## src/rtl/mem_stage.sv

```systemverilog
// SPU memory stage: consumes EX/MEM, runs quadword local-store accesses over a
// req/ack handshake, resolves branches and drives the registered MEM/WB outputs.
module mem_stage #(
    parameter int LS_ADDR_W = 14
) (
    input  logic                 clk,
    input  logic                 reset,
    input  logic                 exm_valid,
    input  logic                 exm_is_load,
    input  logic                 exm_is_store,
    input  logic                 exm_is_branch,
    input  logic                 exm_reg_write,
    input  logic [31:0]          exm_jump_pc,
    input  logic                 exm_zero,
    input  logic [127:0]         exm_alu_result,
    input  logic [127:0]         exm_store_data,
    input  logic [6:0]           exm_rt,
    output logic                 mem_stall,
    output logic                 ls_req,
    output logic                 ls_we,
    output logic [LS_ADDR_W-1:0] ls_addr,
    output logic [127:0]         ls_wdata,
    input  logic                 ls_ack,
    input  logic [127:0]         ls_rdata,
    output logic                 branch_taken,
    output logic [31:0]          branch_target,
    output logic                 wb_valid,
    output logic                 wb_reg_write,
    output logic [6:0]           wb_rt,
    output logic [127:0]         wb_data,
    output logic [31:0]          stall_cnt
);

    typedef enum logic [0:0] {
        IDLE = 1'b0,
        REQ  = 1'b1
    } state_t;

    state_t                 state_r;
    logic                   ls_req_r;
    logic                   ls_we_r;
    logic [LS_ADDR_W-1:0]   ls_addr_r;
    logic [127:0]           ls_wdata_r;
    logic                   branch_taken_r;
    logic [31:0]            branch_target_r;
    logic                   wb_valid_r;
    logic                   wb_reg_write_r;
    logic [6:0]             wb_rt_r;
    logic [127:0]           wb_data_r;
    logic [31:0]            stall_cnt_r;

    logic                   mem_op_s;
    logic                   mem_stall_s;
    logic                   is_load_s;
    logic                   br_hit_s;

    function automatic logic [31:0] sat_inc(input logic [31:0] v);
        if (v == 32'hFFFF_FFFF) begin
            return v;
        end else begin
            return v + 32'd1;
        end
    endfunction

    // Decode of the held EX/MEM instruction; a load+store combination acts as a store.
    always_comb begin
        mem_op_s  = exm_valid & (exm_is_load | exm_is_store);
        is_load_s = exm_valid & exm_is_load & ~exm_is_store;
        br_hit_s  = exm_valid & exm_is_branch & exm_zero;
    end

    // Stall: new memory op in IDLE, or outstanding access without ack; quiet during reset.
    always_comb begin
        mem_stall_s = 1'b0;
        if (reset) begin
            mem_stall_s = 1'b0;
        end else begin
            case (state_r)
                IDLE:    mem_stall_s = mem_op_s;
                REQ:     mem_stall_s = ~ls_ack;
                default: mem_stall_s = 1'b0;
            endcase
        end
    end

    // Access FSM with registered local-store request signals.
    always_ff @(posedge clk or posedge reset) begin
        if (reset) begin
            state_r    <= IDLE;
            ls_req_r   <= 1'b0;
            ls_we_r    <= 1'b0;
            ls_addr_r  <= {LS_ADDR_W{1'b0}};
            ls_wdata_r <= 128'd0;
        end else begin
            case (state_r)
                IDLE: begin
                    if (mem_op_s) begin
                        ls_addr_r  <= exm_alu_result[100 +: LS_ADDR_W];
                        ls_we_r    <= exm_is_store;
                        ls_wdata_r <= exm_store_data;
                        ls_req_r   <= 1'b1;
                        state_r    <= REQ;
                    end else begin
                        ls_req_r   <= 1'b0;
                    end
                end
                REQ: begin
                    if (ls_ack) begin
                        ls_req_r <= 1'b0;
                        state_r  <= IDLE;
                    end else begin
                        ls_req_r <= 1'b1;
                    end
                end
                default: begin
                    ls_req_r <= 1'b0;
                    state_r  <= IDLE;
                end
            endcase
        end
    end

    // MEM/WB register and branch pulse; a stalled edge inserts a bubble.
    always_ff @(posedge clk or posedge reset) begin
        if (reset) begin
            wb_valid_r      <= 1'b0;
            wb_reg_write_r  <= 1'b0;
            wb_rt_r         <= 7'd0;
            wb_data_r       <= 128'd0;
            branch_taken_r  <= 1'b0;
            branch_target_r <= 32'd0;
        end else if (mem_stall_s) begin
            wb_valid_r      <= 1'b0;
            wb_reg_write_r  <= 1'b0;
            branch_taken_r  <= 1'b0;
        end else begin
            wb_valid_r      <= exm_valid;
            wb_reg_write_r  <= exm_valid & exm_reg_write & ~exm_is_store;
            wb_rt_r         <= exm_rt;
            wb_data_r       <= is_load_s ? ls_rdata : exm_alu_result;
            branch_taken_r  <= br_hit_s;
            if (br_hit_s) begin
                branch_target_r <= exm_jump_pc;
            end else begin
                branch_target_r <= branch_target_r;
            end
        end
    end

    // Saturating count of stalled cycles.
    always_ff @(posedge clk or posedge reset) begin
        if (reset) begin
            stall_cnt_r <= 32'd0;
        end else if (mem_stall_s) begin
            stall_cnt_r <= sat_inc(stall_cnt_r);
        end else begin
            stall_cnt_r <= stall_cnt_r;
        end
    end

    assign mem_stall     = mem_stall_s;
    assign ls_req        = ls_req_r;
    assign ls_we         = ls_we_r;
    assign ls_addr       = ls_addr_r;
    assign ls_wdata      = ls_wdata_r;
    assign branch_taken  = branch_taken_r;
    assign branch_target = branch_target_r;
    assign wb_valid      = wb_valid_r;
    assign wb_reg_write  = wb_reg_write_r;
    assign wb_rt         = wb_rt_r;
    assign wb_data       = wb_data_r;
    assign stall_cnt     = stall_cnt_r;

endmodule

```

## config.mk

```make
export PLATFORM = ihp-sg13g2
export DESIGN_NAME = mem_stage
export DESIGN_NICKNAME = d
export VERILOG_FILES = /design/src/rtl/mem_stage.sv
export SDC_FILE = /design/constraint.sdc
export NUM_CORES = 1
export LEC_CHECK = 0
export BUFFER_PORTS_ARGS = -buffer_cell sg13g2_buf_2
export CORE_AREA = 35 35 295 298
export CTS_CLUSTER_DIAMETER = 60
export CTS_CLUSTER_SIZE = 6
export DETAILED_ROUTE_END_ITERATION = 8
export DIE_AREA = 0 0 330 333
export PLACE_DENSITY = 0.7
export SLEW_MARGIN = 20
export SYNTH_ARGS = -nofsm -noshare
export SYNTH_HDL_FRONTEND = slang
export SYNTH_SLANG_ARGS = --single-unit
```

## constraint.sdc

```tcl
create_clock -name clk -period 10.3 [get_ports clk]
set_clock_uncertainty 0.15 [all_clocks]
set_input_delay 2.575 -clock clk [delete_from_list [all_inputs] [get_ports clk]]
set_output_delay 2.575 -clock clk [all_outputs]
set_load 0.03 [all_outputs]
```

After elaboration in Yosys (flattened, before gate mapping)
Index checks and enable logic that the tools add are counted.
W data, S select, Z words.
{ "totals": {"reg_bits": 346, "in_bits": 432, "out_inout_bits": 347, "wordCells": 38} }
{ "op_classes": {"addsub": 1, "eq_ne": 1, "n_mux": 9, "bitwise": 13, "reduce_logical": 3} }
{ "op_table": {"columns": ["operator", "count"], "rows": [
  ["$mux W128", 1],
  ["$add A32 B1 Y32 const B", 1],
  ["$eq A32 B32 Y1 const B", 1],
  ["$and A1 B1 Y1", 7],
  ["$mux W1", 6],
  ["$reduce_and A2 Y1", 3],
  ["$not A1 Y1", 5],
  ["$pmux W1 S2", 2],
  ["$or A1 B1 Y1", 1]
]} }

Longest topological paths before layout
{ "depth": {"word_depth": 6, "depth_mapped": 10, "ltp_nobuf": 6} }

Least setup slack after synthesis
Ideal clock, no wire load.
{ "synth_timing": {"path_kind": "input -> output", "startpoint": "input port exm_valid", "endpoint": "output port mem_stall", "arrival_time_ps": 3367, "required_ps": 7575, "slack_ps": 4208, "cell_stages": 8, "cell_sequence": "nor2b_1 > a22oi_1 > buf_2 > or2_1 > buf_4 > inv_2 > buf_2 > buf_2"} }
{ "synth_between": {"elab_chain_cells": 3} }
{ "synth_rtl": {"columns": ["element", "line_no", "text"], "rows": [
  ["start, declared", "8", "input logic exm_valid,"],
  ["$and A1 B1 Y1", "67", "mem_op_s = exm_valid & (exm_is_load | exm_is_store);"],
  ["$pmux W1 S2", "78", "case (state_r)"],
  ["$mux W1", "75", "if (reset) begin"],
  ["end, declared", "18", "output logic mem_stall,"]
]} }
Every way passes these cells.

Worst setup path after layout
{ "layout_timing": {"startpoint": "input port exm_is_load", "endpoint": "output port mem_stall"} }
{ "layout_between": {"elab_chain_cells": 4} }
{ "layout_rtl": {"columns": ["element", "line_no", "text"], "rows": [
  ["start, declared", "9", "input logic exm_is_load,"],
  ["$or A1 B1 Y1", "67", null],
  ["$and A1 B1 Y1", "67", null],
  ["$pmux W1 S2", "78", null],
  ["$mux W1", "75", null]
]} }
Every way passes these cells.

==> results.yml <==
min_path:
  hold_start: "wb_data[99]$_DFFE_PP0N_"
  hp-class: "reg -> reg"
  holdPathStages: 2
  holdPathEnd: "wb_data[99]$_DFFE_PP0N_"
clock_network:
  post_cts_resize_count: 0
  cts_setup_buffers: 0
  insertion_delay_ns: 0.40
  cts_buffers: 77
  cts_root_buf: "buf_8"
  htreeDepth: 4
  numClockSinks: 346
  ctsLongestPathBuffers: 3
  cts_hold_buf: 0
  clk_pin_slew_ns: 0.02
  cts_tree: "done"
worst_setup_path:
  cp-end-kind: "output port"
  crit_buf_inv: 3
  ff2ff_setup_slack_ns: 7.29
  crit_family: "simple AND/OR/NAND/NOR gates"
  startpoint: "exm_is_load"
  crit_arrival_ns: 3.47
  r2r_end: "wb_data[122]$_DFFE_PP0N_"
  cp-start-kind: "input pin"
  slowest_delay_ns: 0.30
  crit_fanout: 6
  crit_path_top_delay_cell: "a22oi_1"
  cp.required_ns: 7.58
  worstPathCellList: "buf_2, or2_1, a22oi_1, or2_1, inv_2, buf_2"
  critPathKind: "in -> out"
  rr_worst_depth: 16
  reg2reg_from: "ls_req$_DFF_PP0_"
synthesis:
  synth-xor-area-share: 0.0130
  ys_seq_area_frac: 0.634
  synth.avg_cell_area_sq_um: 21.4
  synth_area_leaders: "dfrbpq_1, mux2_1, and2_1"
  synth_cell_types: 32
  synthMuxAreaShare: 0.124
  yosysMostFrequentCell: "dfrbpq_1"
  synth_area_sq_mm: 0.0267
  synth_top_area_frac: 0.634
  yosysWarnings: 1
  synth_common_cells: "dfrbpq_1, mux2_1, and2_1"
  yosys_most_used_dff: "dfrbpq_1"
  syn_inst: 1246
  synth_comb_area_leader: "multiplexers"
  synth_compound_area_frac: 0.0908
  syn_nets: 1678
  yosys.area_share.simple: 0.107
  yosys.area.top_type: "dfrbpq_1"
  ys_ff_latch: 346
finish:
  synthToLayoutAreaGrowth_pct: 41.9
  final_layout_size_suffix_gt1_frac: 0.397
  fillers: 3396
  finalNetCount: 2614
  antenna_cells: 0
power:
  total_power_mw: 4.60
  power_frac_comb: 0.173
  p_switching_mw: 1.05
  p_seq_frac: 0.476
  swShare: 0.229
  power.internal_mw: 3.55
  clkPwrFrac: 0.351
  power_density_mw_per_mm2: 121
  p_leak_nw: 2140
  ir_drop_mv: 2.90
floorplanning:
  tap_cells: 0
  dieArea_sq_mm: 0.110
  core_area_sq_mm: 0.0667
  start_util: 0.400
  fp.dieW_um: 330
  die_h_um: 333
  ios: 779
  rows: 68
global_routing:
  grt_first_pass_wirelength_mm: 129
  grt_max_degree: 17
  busiest_layer: "Metal2"
  grt_antenna_before_repair: 0
  grtUsagemetal3: 0.187
  gr-usage-metal4: 0.00292
  grt.total_usage: 0.111
  use_metal2: 0.262
  grt_pass1_vias: 13522
  globalRouteOverflowTotal: 0
timing:
  setup_violations: 0
  finalCritPeriodShare: 0.601
  hold_viol_final: 0
  relSlewSlack: 0.848
  period_minus_slack_ns: 6.19
  rsz0062_at_grt: "false"
  drv_fanout: 1
  setup_tns_ns: 0
  worst_pin_slew_ns: 0.382
  slew_violations: 0
  fmax_mhz: 161
routing:
  first_pass_iters: 5
  drc_errors: 0
  wl_mm: 98.7
  vias: 13006
  antenna_left: 0
  drt_iter0_drc: 694
  via_per_inst: 5.94
  routedWlPerCell_um: 45.1
run_status:
  violations: "fanout limit"
  status: "finished, violations left"
flow_run:
  max_cap_violations: 0
place:
  dp_hpwl_mm: 85.5
  portBuffers: 778
  gp_congestion: 0.685
## registers in the layout (all words and copies together), names as in the netlist
| register | count |
|---|---|
| wb_data | 128 |
| ls_we | 1 |
| ls_req | 1 |
| branch_taken | 1 |
| stall_cnt | 32 |
| ls_wdata | 128 |
| wb_valid | 1 |
| wb_rt | 7 |
| branch_target | 32 |
| ls_addr | 14 |
| wb_reg_write | 1 |
## tightest hold or removal path: cells and delay by family (launching register included)
kind / cells / cell delay [ns]
simple gates: 1 / 0.03
compound gates: 1 / 0.04
flops: 1 / 0.17
## how the worst max path moves through the flow
stage | endpoint | slack, ns | cells past startpoint
after floorplan | branch_taken$_DFF_PP0_ | 1.40 | 2
after global placement | mem_stall | 4.13 | 6
after detailed placement | mem_stall | 4.09 | 6
after CTS | mem_stall | 4.09 | 6
after global routing | mem_stall | 4.03 | 6
final | mem_stall | 4.11 | 6
## routing by layer
metal,wire [um],part of all wire,vias to the layer above
Metal5,0,0,-
Metal4,2070,0.021,0
Metal1,-,-,6448
Metal3,46300,0.47,237
Metal2,50400,0.51,6321
## cell type report
class	instances	area, sq um	share of cell area
sequential	346	17000	0.447
clock inverter	5	38.1	0.00100
multi-input combinational	806	8950	0.236
timing repair buffer	945	8270	0.218
clock buffer	82	3680	0.0969
inverter	6	34.5	0.000909
## per-stage QoR
step / area (sq um) / util / setup WS, ns / hold slack, ns / std cells
final: 37900 / 0.568 / 4.11 / 0.128 / 2190
after global routing: 37900 / 0.568 / 4.03 / 0.141 / 2190
after CTS: 37900 / 0.568 / 4.09 / 0.131 / 2190
after detailed placement: 34200 / 0.512 / 4.09 / 0.126 / 2103
after global placement: 34200 / 0.512 / 4.13 / 0.120 / 2103
after floorplan: 26700 / - / 1.40 / 0.201 / 1246
## power by group through the flow
stage | logic, mW | registers (mW) | clock network, mW
finish | 0.794 | 2.19 | 1.62
global route | 0.834 | 2.21 | 1.67
CTS | 0.797 | 2.19 | 1.62
detailed placement | 0.791 | 2.20 | 0
global placement | 0.786 | 2.19 | 0
floorplan | 0.200 | 2.45 | 0
## cells by family (layout without fill, tap and decap cells)
logic type                Yosys count  count (layout)
AOI/OAI and AO/OA                 267             267
xor gates and xnor gates           24              24
buffers and inverters              94            1038
DFF                               346             346
muxes                             182             182
and+or+nand+nor                   333             333
## cell usage in the layout (no fill, tap or decap), drive strengths merged
cell type	instances
a21oi	137
mux2	182
and3	4
nand3b	1
nand4	12
nor4	2
inv	11
xor2	2
dfrbpq	346
and4	6
nand2	136
a21o	1
xnor2	22
and2	140
nor3	3
nor2	8
buf	1027
o21ai	128
or3	1
or2	2
nand2b	1
a22oi	1
nand3	14
nor2b	3
Power figures use the tool's default switching activity.
